**src/rtl/lsu_mem_responder_if.sv**
```systemverilog
// Data-memory port of the LSU responder: req/gnt/rvalid handshake plus write payload.
// The master side (responder) drives the request; the slave side (RAM / bridge) answers.
interface lsu_mem_responder_if #(
  parameter int ADDR_W = 32,
  parameter int DATA_W = 64
) ();
  logic                mem_req_o;
  logic                mem_we_o;
  logic [ADDR_W-1:0]   mem_addr_o;
  logic [DATA_W-1:0]   mem_wdata_o;
  logic [DATA_W/8-1:0] mem_wstrb_o;
  logic                mem_gnt_i;
  logic                mem_rvalid_i;
  logic [DATA_W-1:0]   mem_rdata_i;

  modport master (
    output mem_req_o, mem_we_o, mem_addr_o, mem_wdata_o, mem_wstrb_o,
    input  mem_gnt_i, mem_rvalid_i, mem_rdata_i
  );

  modport slave (
    input  mem_req_o, mem_we_o, mem_addr_o, mem_wdata_o, mem_wstrb_o,
    output mem_gnt_i, mem_rvalid_i, mem_rdata_i
  );
endinterface

```
**src/rtl/lsu_mem_responder.sv**
```systemverilog
// Memory-side end of the FU-register-to-RAM path: one load and/or one store per request.
// Optional watchdog abort per memory phase is enabled by defining RESP_TIMEOUT_EN.
module lsu_mem_responder #(
  parameter int ADDR_W         = 32,
  parameter int DATA_W         = 64,
  parameter int TIMEOUT_CYCLES = 256
) (
  input  logic                   clk,
  input  logic                   reset_n,
  input  logic                   valid_i,
  input  logic [ADDR_W-1:0]      readAddr_i,
  input  logic [ADDR_W-1:0]      writeAddr_i,
  input  logic [DATA_W-1:0]      writeData_i,
  input  logic [DATA_W/16-1:0]   writeMask_i,
  output logic                   ready_o,
  output logic                   dataOk_o,
  output logic [DATA_W-1:0]      readData_o,
  output logic [2:0]             writeState_o,
  output logic                   error_o,
  lsu_mem_responder_if.master    mem
);

  localparam int MASK_W = DATA_W / 16;
  localparam int STRB_W = DATA_W / 8;

  typedef enum logic [2:0] {IDLE, RD_REQ, RD_WAIT, WR_ARM, WR_REQ} state_t;

  state_t              state, state_nxt;
  logic                accept, rd_done, rd_abort, wr_done, wr_abort, timeout;
  logic [ADDR_W-1:0]   rd_addr, wr_addr;
  logic [DATA_W-1:0]   wr_data, rdata_q;
  logic [STRB_W-1:0]   wr_strb;
  logic                st_pend, data_ok_q, wr_done_q, is_wr;

  // Each mask bit covers one 16-bit lane of the data word.
  function automatic logic [STRB_W-1:0] expand_mask(input logic [MASK_W-1:0] m);
    logic [STRB_W-1:0] s;
    s = '0;
    for (int k = 0; k < MASK_W; k++) s[2*k +: 2] = {2{m[k]}};
    return s;
  endfunction

  always_ff @(posedge clk) begin
    if (!reset_n) state <= IDLE;
    else          state <= state_nxt;
  end

  always_comb begin
    state_nxt = state;
    accept    = 1'b0;
    rd_done   = 1'b0;
    rd_abort  = 1'b0;
    wr_done   = 1'b0;
    wr_abort  = 1'b0;
    case (state)
      IDLE: begin
        if (valid_i && (|readAddr_i || |writeAddr_i)) begin
          accept    = 1'b1;
          state_nxt = (|readAddr_i) ? RD_REQ : WR_REQ;
        end
      end
      RD_REQ: begin
        if (mem.mem_gnt_i && mem.mem_rvalid_i) begin
          rd_done   = 1'b1;
          state_nxt = st_pend ? WR_ARM : IDLE;
        end else if (mem.mem_gnt_i) begin
          state_nxt = RD_WAIT;
        end else if (timeout) begin
          rd_abort  = 1'b1;
          state_nxt = IDLE;
        end
      end
      RD_WAIT: begin
        if (mem.mem_rvalid_i) begin
          rd_done   = 1'b1;
          state_nxt = st_pend ? WR_ARM : IDLE;
        end else if (timeout) begin
          rd_abort  = 1'b1;
          state_nxt = IDLE;
        end
      end
      // One idle cycle so the store request follows the dataOk pulse, not overlaps it.
      WR_ARM: state_nxt = WR_REQ;
      WR_REQ: begin
        if (mem.mem_gnt_i) begin
          wr_done   = 1'b1;
          state_nxt = IDLE;
        end else if (timeout) begin
          wr_abort  = 1'b1;
          state_nxt = IDLE;
        end
      end
      default: state_nxt = IDLE;
    endcase
  end

  always_ff @(posedge clk) begin
    if (!reset_n) begin
      rd_addr   <= '0;
      wr_addr   <= '0;
      wr_data   <= '0;
      wr_strb   <= '0;
      st_pend   <= 1'b0;
      rdata_q   <= '0;
      data_ok_q <= 1'b0;
      wr_done_q <= 1'b0;
    end else begin
      data_ok_q <= rd_done | rd_abort;
      wr_done_q <= wr_done | wr_abort;
      if (rd_done)       rdata_q <= mem.mem_rdata_i;
      else if (rd_abort) rdata_q <= '0;
      if (accept) begin
        rd_addr <= readAddr_i;
        wr_addr <= writeAddr_i;
        wr_data <= writeData_i;
        wr_strb <= expand_mask(writeMask_i);
        st_pend <= (|readAddr_i) && (|writeAddr_i);
      end
    end
  end

`ifdef RESP_TIMEOUT_EN
  localparam int CNT_W = ($clog2(TIMEOUT_CYCLES) > 8) ? $clog2(TIMEOUT_CYCLES) : 8;
  logic [CNT_W-1:0] tmo_cnt;
  logic             err_q;

  // Counts cycles spent in the current memory phase; any state change restarts it.
  always_ff @(posedge clk) begin
    if (!reset_n || state_nxt != state)         tmo_cnt <= '0;
    else if (state != IDLE && state != WR_ARM)  tmo_cnt <= tmo_cnt + 1'b1;
  end

  always_ff @(posedge clk) begin
    if (!reset_n) err_q <= 1'b0;
    else          err_q <= rd_abort | wr_abort;
  end

  assign timeout = (state != IDLE) && (tmo_cnt == CNT_W'(TIMEOUT_CYCLES - 1));
  assign error_o = err_q;
`else
  assign timeout = 1'b0;
  assign error_o = 1'b0;
`endif

  assign is_wr            = (state == WR_REQ);
  assign ready_o          = (state == IDLE);
  assign dataOk_o         = data_ok_q;
  assign readData_o       = rdata_q;
  assign writeState_o     = wr_done_q ? 3'b111 : (is_wr ? 3'b001 : 3'b000);
  assign mem.mem_req_o    = (state == RD_REQ) || is_wr;
  assign mem.mem_we_o     = is_wr;
  assign mem.mem_addr_o   = is_wr ? wr_addr : rd_addr;
  assign mem.mem_wdata_o  = wr_data;
  assign mem.mem_wstrb_o  = is_wr ? wr_strb : '0;

endmodule

```
**src/flat_wrapper.sv**
```systemverilog
// flat-port wrapper written by rule: the top's interface ports become plain ports
module lsu_mem_responder_flat 
#(
  parameter int ADDR_W         = 32,
  parameter int DATA_W         = 64,
  parameter int TIMEOUT_CYCLES = 256
)
  (clk, reset_n, valid_i, readAddr_i, writeAddr_i, writeData_i, writeMask_i, ready_o, dataOk_o, readData_o, writeState_o, error_o, mem_mem_req_o, mem_mem_we_o, mem_mem_addr_o, mem_mem_wdata_o, mem_mem_wstrb_o, mem_mem_gnt_i, mem_mem_rvalid_i, mem_mem_rdata_i);
  lsu_mem_responder_if #(.ADDR_W(ADDR_W), .DATA_W(DATA_W)) mem_i ();
  input  logic clk;
  input  logic reset_n;
  input  logic valid_i;
  input  logic [ADDR_W-1:0] readAddr_i;
  input  logic [ADDR_W-1:0] writeAddr_i;
  input  logic [DATA_W-1:0] writeData_i;
  input  logic [DATA_W/16-1:0] writeMask_i;
  output logic ready_o;
  output logic dataOk_o;
  output logic [DATA_W-1:0] readData_o;
  output logic [2:0] writeState_o;
  output logic error_o;
  output wire logic [$bits(mem_i.mem_req_o)-1:0] mem_mem_req_o;
  output wire logic [$bits(mem_i.mem_we_o)-1:0] mem_mem_we_o;
  output wire logic [$bits(mem_i.mem_addr_o)-1:0] mem_mem_addr_o;
  output wire logic [$bits(mem_i.mem_wdata_o)-1:0] mem_mem_wdata_o;
  output wire logic [$bits(mem_i.mem_wstrb_o)-1:0] mem_mem_wstrb_o;
  input wire logic [$bits(mem_i.mem_gnt_i)-1:0] mem_mem_gnt_i;
  input wire logic [$bits(mem_i.mem_rvalid_i)-1:0] mem_mem_rvalid_i;
  input wire logic [$bits(mem_i.mem_rdata_i)-1:0] mem_mem_rdata_i;
  assign mem_mem_req_o = mem_i.mem_req_o;
  assign mem_mem_we_o = mem_i.mem_we_o;
  assign mem_mem_addr_o = mem_i.mem_addr_o;
  assign mem_mem_wdata_o = mem_i.mem_wdata_o;
  assign mem_mem_wstrb_o = mem_i.mem_wstrb_o;
  assign mem_i.mem_gnt_i = mem_mem_gnt_i;
  assign mem_i.mem_rvalid_i = mem_mem_rvalid_i;
  assign mem_i.mem_rdata_i = mem_mem_rdata_i;
  lsu_mem_responder #(.ADDR_W(ADDR_W), .DATA_W(DATA_W), .TIMEOUT_CYCLES(TIMEOUT_CYCLES)) u_core (.clk(clk), .reset_n(reset_n), .valid_i(valid_i), .readAddr_i(readAddr_i), .writeAddr_i(writeAddr_i), .writeData_i(writeData_i), .writeMask_i(writeMask_i), .ready_o(ready_o), .dataOk_o(dataOk_o), .readData_o(readData_o), .writeState_o(writeState_o), .error_o(error_o), .mem(mem_i));
endmodule
```
**config.mk**
```make
export PLATFORM = ihp-sg13g2
export DESIGN_NAME = lsu_mem_responder_flat
export DESIGN_NICKNAME = d
export VERILOG_FILES = /design/src/rtl/lsu_mem_responder_if.sv /design/src/rtl/lsu_mem_responder.sv /design/src/flat_wrapper.sv
export SDC_FILE = /design/constraint.sdc
export NUM_CORES = 1
export LEC_CHECK = 0
export BUFFER_PORTS_ARGS = -buffer_cell sg13g2_buf_2
export CELL_PAD_IN_SITES_DETAIL_PLACEMENT = 0
export CELL_PAD_IN_SITES_GLOBAL_PLACEMENT = 1
export CORE_MARGIN = 25
export CORE_UTILIZATION = 36
export CTS_BUF_LIST = sg13g2_buf_8 sg13g2_buf_16
export DETAILED_ROUTE_END_ITERATION = 7
export PLACE_DENSITY_LB_ADDON = 0.25
export SLEW_MARGIN = 10
export SYNTH_ARGS = -nofsm -noshare
export SYNTH_HDL_FRONTEND = slang
export SYNTH_SLANG_ARGS = --single-unit
```
**constraint.sdc**
```tcl
create_clock -name clk -period 1.3 [get_ports clk]
set_input_delay 0.13 -clock clk [delete_from_list [all_inputs] [get_ports clk]]
set_output_delay 0.13 -clock clk [all_outputs]
set_load 0.01 [all_outputs]
```
==> results of run 1 <==
==> layout by cell type, fill, tap and decap left out, types with 63 or more instances in the layout <==
cell	synthesis	layout
sg13g2_nand2b_1	66	66
sg13g2_dfrbpq_1	202	199
sg13g2_buf_16	16	63
sg13g2_a21oi_2	71	73
sg13g2_dlygate4sd3_1	0	120
sg13g2_tiehi	1	202
sg13g2_nand2_1	68	66
sg13g2_o21ai_1	138	138
sg13g2_a21oi_1	130	128
sg13g2_buf_1	37	145
sg13g2_buf_2	37	420
sg13g2_nand3_1	134	134
==> state kept, by name, summed over array words and instances (netlist names) <==
name                    cells
u_core.wr_addr             32
u_core.dataOk_o             1
u_core.wr_strb              4
u_core.mem.mem_wdata_o     64
u_core.st_pend              1
u_core.readData_o          64
u_core.wr_done_q            1
u_core.rd_addr             32
u_core.state                3
==> final timing paths <==
kind	cells past startpoint	end	slack, ns	from
setup / recovery	11	u_core.readData_o[54]	-0.02	u_core.state[0]
hold / removal	3	u_core.mem.mem_wdata_o[57]	0.02	writeData_i[57]
setup reg to reg	11	u_core.readData_o[54]	-0.02	u_core.state[0]
hold reg to reg	2	u_core.rd_addr[13]	0.30	u_core.rd_addr[13]
==> cell type report <==
cell class | instances | area, sq um
repair buffers | 785 | 9703
multi-input cells | 688 | 7049
tie cells | 203 | 1473
inverters | 6 | 41.73
flip-flops and latches | 202 | 9901
fillers | 2647 | 21030
clock buffers | 34 | 1433
==> per-layer routing <==
metal / vias up / track usage / wire length [um]
Metal1: 5344 / - / -
Metal2: 4569 / 0.2128 / 28670
Metal3: 117 / 0.1455 / 24480
Metal4: 0 / 0 / 940
Metal5: - / 0 / 0
==> logic make-up (layout without fill, tap and decap cells) <==
| family | after synthesis | count (layout) | synth area share |
|---|---|---|---|
| compound gates | 342 | 342 | 0.1878 |
| simple gates | 312 | 312 | 0.1539 |
| flops | 202 | 202 | 0.5310 |
| buf+inv | 116 | 825 | 0.09356 |
| mux | 33 | 33 | 0.03213 |
| other cells | 2 | 203 | 0.0007789 |
| xor+xnor | 1 | 1 | 0.0007789 |
==> power breakdown <==
| group | internal [mW] | switching, mW | total (mW) |
|---|---|---|---|
| registers | 9.00 | 0.159 | 9.16 |
| logic | 1.20 | 1.13 | 2.33 |
| clock network | 3.50 | 1.88 | 5.38 |
| total | 13.7 | 3.17 | 16.9 |
==> critical path: stages, from the launching register on <==
cell and delay (ns):
sg13g2_dfrbpq_2 0.18, sg13g2_buf_1 0.08, sg13g2_buf_2 0.12, sg13g2_nor2b_1 0.11, sg13g2_a21oi_2 0.07, sg13g2_nor3_2 0.14, sg13g2_buf_2 0.12, sg13g2_buf_8 0.08
sg13g2_buf_8 0.08, sg13g2_buf_8 0.07, sg13g2_nand2b_1 0.08, sg13g2_a21oi_2 0.06
==> through the flow <==
| stage | setup slack [ns] | utilization | std cells | hold WS (ns) |
|---|---|---|---|---|
| 2_1_floorplan | 0.05936 | - | 1209 | 0.2165 |
| 3_3_place_gp | -0.3378 | 0.4885 | 1743 | 0.2899 |
| 3_5_place_dp | -0.3384 | 0.4885 | 1743 | 0.2918 |
| 4_1_cts | -0.01193 | 0.5571 | 1900 | 0.0003581 |
| 5_1_grt | -0.08008 | 0.5846 | 1918 | 0.0008986 |
| 6_report | -0.01755 | 0.5846 | 1918 | 0.02069 |
==> timing repair <==
| item | 4_1_cts | 5_1_grt |
|---|---|---|
| setup endpoints to repair | 116 | 196 |
| hold buffers | 119 | 1 |
| setup buffers | 5 | 18 |
| gates resized for setup | 14 | 117 |
| hold endpoints to repair | 119 | 1 |
| pin swaps | 3 | 200 |
==> flow_summary.rst, run 1 <==
.. list-table::
   :header-rows: 1

   * - Metric
     - Value
   * - Final cycle utilization of the critical path
     - 1.014
   * - DRC Markers
     - 0
   * - Number of detailed-route iterations in the first pass
     - 5
   * - Fraction of the yosys area taken by sequential cells
     - 0.5310
   * - Ratio of total power to cell area
     - 569.7 nW/um^2
   * - Pins over their fanout limit
     - 0
   * - # H-tree levels
     - 2
   * - Worst Setup End Kind
     - flop
   * - Overall via count from detail_route
     - 10030
   * - Total number of nets in the final design
     - 2118
   * - Minimum period implied by the final worst setup slack
     - 1.318 ns
   * - Overall die area
     - 77020 sq um
   * - Die boundary height
     - 277.5 um
   * - Clock net sink count
     - 202
   * - Actual slew at the worst max-slew pin
     - 0.2202 ns
   * - Routed WL per cell
     - 28.20 um
   * - Number of antenna violations at the first check in global routing
     - 0
   * - Number of global-route vias before repair
     - 10770
   * - Most common library cells after synthesis
     - sg13g2_dfrbpq_1 (202), sg13g2_o21ai_1 (138), sg13g2_nand3_1 (134)
   * - TritonCTS clock tree
     - built
   * - Post-synthesis area per instance
     - 18.49 sq um
   * - Vias per inst
     - 5.229
   * - Core region area
     - 50630 sq um
   * - Final Cell Area
     - 29600 sq um
   * - Clock Skew
     - 0.01009 ns
   * - Area fraction of the dominant cell type after synthesis
     - 0.5310
   * - Post-synthesis cell type with the largest combined area
     - sg13g2_dfrbpq_1
   * - N_diodes
     - 0
   * - CTS max path bufs
     - 3
   * - Number of warnings issued by yosys
     - 1
   * - Data required time at the worst endpoint
     - 1.48 ns
   * - Leak
     - 1580 nW
   * - Number of buffers added by the clock tree synthesis step
     - 31
   * - Status
     - complete, but fails checks
   * - Skew-Pair Late Insertion Delay
     - 0.31 ns
   * - Most common cell in the netlist
     - sg13g2_dfrbpq_1
   * - Number of buffer cells added on primary ports
     - 375
   * - Max-capacitance violation count
     - 0
   * - CP Data Arrival Time
     - 1.49 ns
   * - Proportion of layout cells with a drive suffix above 1
     - 0.3399
   * - Pins Over Slew Limit
     - 0
   * - Total cell area at the placement stage
     - 24730 sq um
   * - Setup total negative slack
     - -0.02259 ns
   * - Setup violators final
     - 3
   * - Max VDD drop
     - 15.04 mV
   * - Number of tap cells added at floorplan
     - 0
   * - Area added between synthesis and finish
     - 58.85%
   * - Startpoint class of the critical path
     - flop
   * - Cell area after technology mapping
     - 18640 sq um
   * - Wire length of the first global-routing pass
     - 77.90 mm
   * - Horiz. Die Dim
     - 277.5 um
   * - Relative slew margins
     - 0.9122
   * - Top area cells in the synthesized netlist
     - sg13g2_dfrbpq_1 (53%), sg13g2_o21ai_1 (6.7%), sg13g2_nand3_1 (6.5%), sg13g2_a21oi_1 (6.3%), sg13g2_a21oi_2 (5.5%)
   * - Hold Crit Class
     - in2reg
   * - Number of flip-flops and latches in the synthesized netlist
     - 202
   * - Final Routed Wirelength
     - 54.10 mm
   * - Largest fanout on the critical path
     - 8
   * - Number of different library cells in the post-synthesis netlist
     - 31
   * - Total track usage
     - 0.08792
   * - Post-DRT Antenna Nets
     - 0
   * - Maximum number of pins on one net before global-route repair
     - 9
   * - CP Class
     - reg2reg
   * - Root Buffer
     - sg13g2_buf_8
   * - Count of mapped cells out of synthesis
     - 1008
   * - Total congestion overflow
     - 0
   * - Timing-limited maximum frequency
     - 759.0 MHz
   * - Initial Utilization
     - 0.3680
   * - Number of top-level pins
     - 377
   * - Most common flop cell mapped by yosys
     - sg13g2_dfrbpq_1
   * - Row cnt
     - 59
   * - Unrepaired setup endpoints after global routing
     - yes
   * - Clock-pin slew on the worst setup and hold paths
     - 0.03 ns
   * - DRC marker count from the first detailed-route iteration
     - 465
   * - Worst path setup slack after routing
     - -0.01755 ns
   * - Routability Congestion
     - 0.6086
   * - Overall power consumption
     - 16.86 mW
   * - Failing checks
     - setup timing
   * - Number of hold violations in the final report
     - 0
   * - DP Wirelength
     - 43.21 mm
No activity file was read; power rests on OpenSTA's default activity.
==> inputs of run 2 (changes only) <==
==> constraint.sdc (replaced) <==
create_clock -name clk -period 1.3 [get_ports clk]
set_input_delay 0.26 -clock clk [delete_from_list [all_inputs] [get_ports clk]]
set_output_delay 0.26 -clock clk [all_outputs]
set_load 0.01 [all_outputs]
==> run 2 against run 1 <==
Effect of this change:
- the run still ends with setup timing unresolved
- via count is 4.3% lower
- total power is 1.6% lower
- maximum frequency is 6.9% lower
- register-to-register slack better by 0.04 ns
- routed wire length is 4.3% lower
- clock power hardly changed
- die area stayed put
- largest power group unchanged
==> flow_summary.rst, run 2 (same netlist as run 1, synthesis figures left out) <==
.. list-table::
   :header-rows: 1

   * - Metric
     - Value
   * - Status
     - complete, but fails checks
   * - Failing checks
     - setup timing
   * - Routed WL per cell
     - 28.72 um (+1.8%)
   * - Clock net sink count
     - 202 (unchanged)
   * - Metal4 track demand over resource
     - 0.0003905 (+0.0003905)
   * - Number of global-route vias before repair
     - 10140 (-5.8%)
   * - Final Routed Wirelength
     - 51.79 mm (-4.3%)
   * - Setup violators final
     - 143 (+140)
   * - DRC marker count from the first detailed-route iteration
     - 419 (-9.9%)
   * - Worst path setup slack after routing
     - -0.1158 ns (-0.09827 ns)
   * - Core region area
     - 50630 sq um (unchanged)
   * - Maximum number of pins on one net before global-route repair
     - 9 (unchanged)
   * - Peak-usage layer in the global routing report
     - Metal2
   * - Total placed cells including tap cells
     - 1739 (-0.23%)
   * - Total cell area at the placement stage
     - 24790 sq um (+0.22%)
   * - CP Data Arrival Time
     - 1.16 ns (-0.33 ns)
   * - Worst Setup End Kind
     - output pin
   * - Overall via count from detail_route
     - 9600 (-4.3%)
   * - DRC Markers
     - 0 (unchanged)
   * - Number of tap cells added at floorplan
     - 0 (unchanged)
   * - Vias per inst
     - 5.324 (+1.8%)
   * - Routability Congestion
     - 0.5998 (-1.4%)
   * - Post-DRT Antenna Nets
     - 0 (unchanged)
   * - Number of top-level pins
     - 377 (unchanged)
   * - Number of hold violations in the final report
     - 0 (unchanged)
   * - Startpoint class of the critical path
     - flop
   * - Relative slew margins
     - 0.9076 (-0.004598)
   * - Max VDD drop
     - 8.381 mV (-44%)
   * - Setup total negative slack
     - -8.510 ns (-8.488 ns)
   * - Largest fanout on the critical path
     - 8 (unchanged)
   * - Data required time at the worst endpoint
     - 1.04 ns (-0.44 ns)
   * - Total number of nets in the final design
     - 2003 (-5.4%)
   * - Number of antenna violations at the first check in global routing
     - 0 (unchanged)
   * - Proportion of layout cells with a drive suffix above 1
     - 0.3633 (+0.02335)
   * - CP Class
     - reg2out
   * - Overall power consumption
     - 16.60 mW (-1.6%)
   * - Initial Utilization
     - 0.3680 (unchanged)
   * - Unrepaired setup endpoints after global routing
     - yes
   * - Hold WS
     - 0.1256 ns (+0.1049 ns)
   * - Max-capacitance violation count
     - 0 (unchanged)
   * - Metal3 usage in global routing
     - 0.1437 (-0.001720)
   * - Number of buffer cells added on primary ports
     - 375 (unchanged)
   * - Total track usage
     - 0.08441 (-0.003511)
   * - Final Cell Area
     - 27960 sq um (-5.6%)
   * - Multi-input gate area
     - 7074 sq um (+0.36%)
   * - Total of fill cells in the finished design
     - 2849 (+7.6%)
   * - Storage element area
     - 9899 sq um (about the same)
   * - Overall die area
     - 77020 sq um (unchanged)
   * - Root Buffer
     - sg13g2_buf_8
   * - Final cycle utilization of the critical path
     - 1.089 (+0.07559)
   * - Minimum period implied by the final worst setup slack
     - 1.416 ns (+0.09827 ns)
   * - Skew-Pair Late Insertion Delay
     - 0.30 ns (about the same)
   * - Die boundary height
     - 277.5 um (unchanged)
   * - Ratio of total power to cell area
     - 593.8 nW/um^2 (+4.2%)
   * - Timing-limited maximum frequency
     - 706.3 MHz (-6.9%)
   * - Commonest cells after routing, fill and taps aside
     - sg13g2_buf_2 (411), sg13g2_tiehi (202), sg13g2_dfrbpq_1 (200)
   * - Area added between synthesis and finish
     - 50.02%
   * - N_diodes
     - 0 (unchanged)
   * - Clock-pin slew on the worst setup and hold paths
     - 0.03 ns (about the same)
   * - Wire length of the first global-routing pass
     - 74.48 mm (-4.4%)
   * - # H-tree levels
     - 2 (unchanged)
   * - CTS max path bufs
     - 3 (unchanged)
   * - Number of detailed-route iterations in the first pass
     - 4 (-1)
   * - Commonest non-fill, non-tap cell in the layout
     - sg13g2_buf_2
   * - Number of buffers added by the clock tree synthesis step
     - 31 (unchanged)
   * - TritonCTS clock tree
     - built
   * - Post-layout instance count excluding filler cells
     - 1803 (-6.0%)
   * - Pins Over Slew Limit
     - 0 (unchanged)
   * - Actual slew at the worst max-slew pin
     - 0.2318 ns (+0.01153 ns)
   * - Pins over their fanout limit
     - 0 (unchanged)
   * - Total congestion overflow
     - 0 (unchanged)
   * - Hold Crit Class
     - in2reg
   * - Row cnt
     - 59 (unchanged)
   * - DP Wirelength
     - 42.63 mm (-1.3%)
   * - Metal2 routing resource usage after global routing
     - 0.1987 (-0.01406)
   * - Clock Skew
     - 0.01148 ns (+0.001387 ns)
   * - Horiz. Die Dim
     - 277.5 um (unchanged)
   * - Leak
     - 1624 nW (+2.8%)
run 2: cell type report:
| cell class | instances | area share |
|---|---|---|
| flip-flops and latches | 202 | 0.3541 |
| repair buffers | 670 | 0.2875 |
| multi-input cells | 688 | 0.2530 |
| tie cells | 203 | 0.05270 |
| clock buffers | 34 | 0.05127 |
| inverters | 6 | 0.001428 |
run 2: repair_timing:
action,in CTS,in global routing
resized for setup,23,116
setup buffers,12,19
pin swaps,8,104
setup endpoints to repair,141,220
hold buffers,0,0
hold endpoints to repair,0,0
run 2: metal layers:
| layer | up-vias | wire (um) | share of wire |
|---|---|---|---|
| Metal1 | 5115 | - | - |
| Metal2 | 4409 | 27280 | 0.53 |
| Metal3 | 76 | 24140 | 0.47 |
| Metal4 | 0 | 364 | 0.0070 |
| Metal5 | - | 0 | 0 |
run 2: worst max-delay path, cell delays in order, from the launching register on:
cell and delay [ns]:
sg13g2_dfrbpq_2 0.19, sg13g2_nor2_2 0.07, sg13g2_nand2_2 0.08, sg13g2_inv_4 0.05
sg13g2_buf_16 0.08, sg13g2_buf_16 0.07, sg13g2_mux2_1 0.19, sg13g2_buf_2 0.11
run 2: worst paths after layout:
kind,startpoint,to,slack [ns],depth (start not counted)
worst max-delay path,u_core.state[0],mem_mem_addr_o[27],-0.12,7
worst min-delay path,mem_mem_rdata_i[36],u_core.readData_o[36],0.13,3
worst min register to register,u_core.mem.mem_wdata_o[63],u_core.mem.mem_wdata_o[63],0.30,2
worst max register to register,u_core.state[1],u_core.readData_o[49],0.02,11
run 2: metrics by stage:
stage	setup slack, ns	utilization
after floorplan	-0.05721	-
after global placement	-0.3630	0.4896
after detailed placement	-0.3836	0.4896
after CTS	-0.1234	0.5233
after global routing	-0.1868	0.5522
final	-0.1158	0.5522
run 2: power by group:
part / total, mW / internal, mW / switching (mW)
Clock: 5.37 / 3.50 / 1.87
Sequential: 9.16 / 9.00 / 0.159
Combinational: 2.08 / 0.999 / 1.08
Total: 16.6 / 13.5 / 3.10
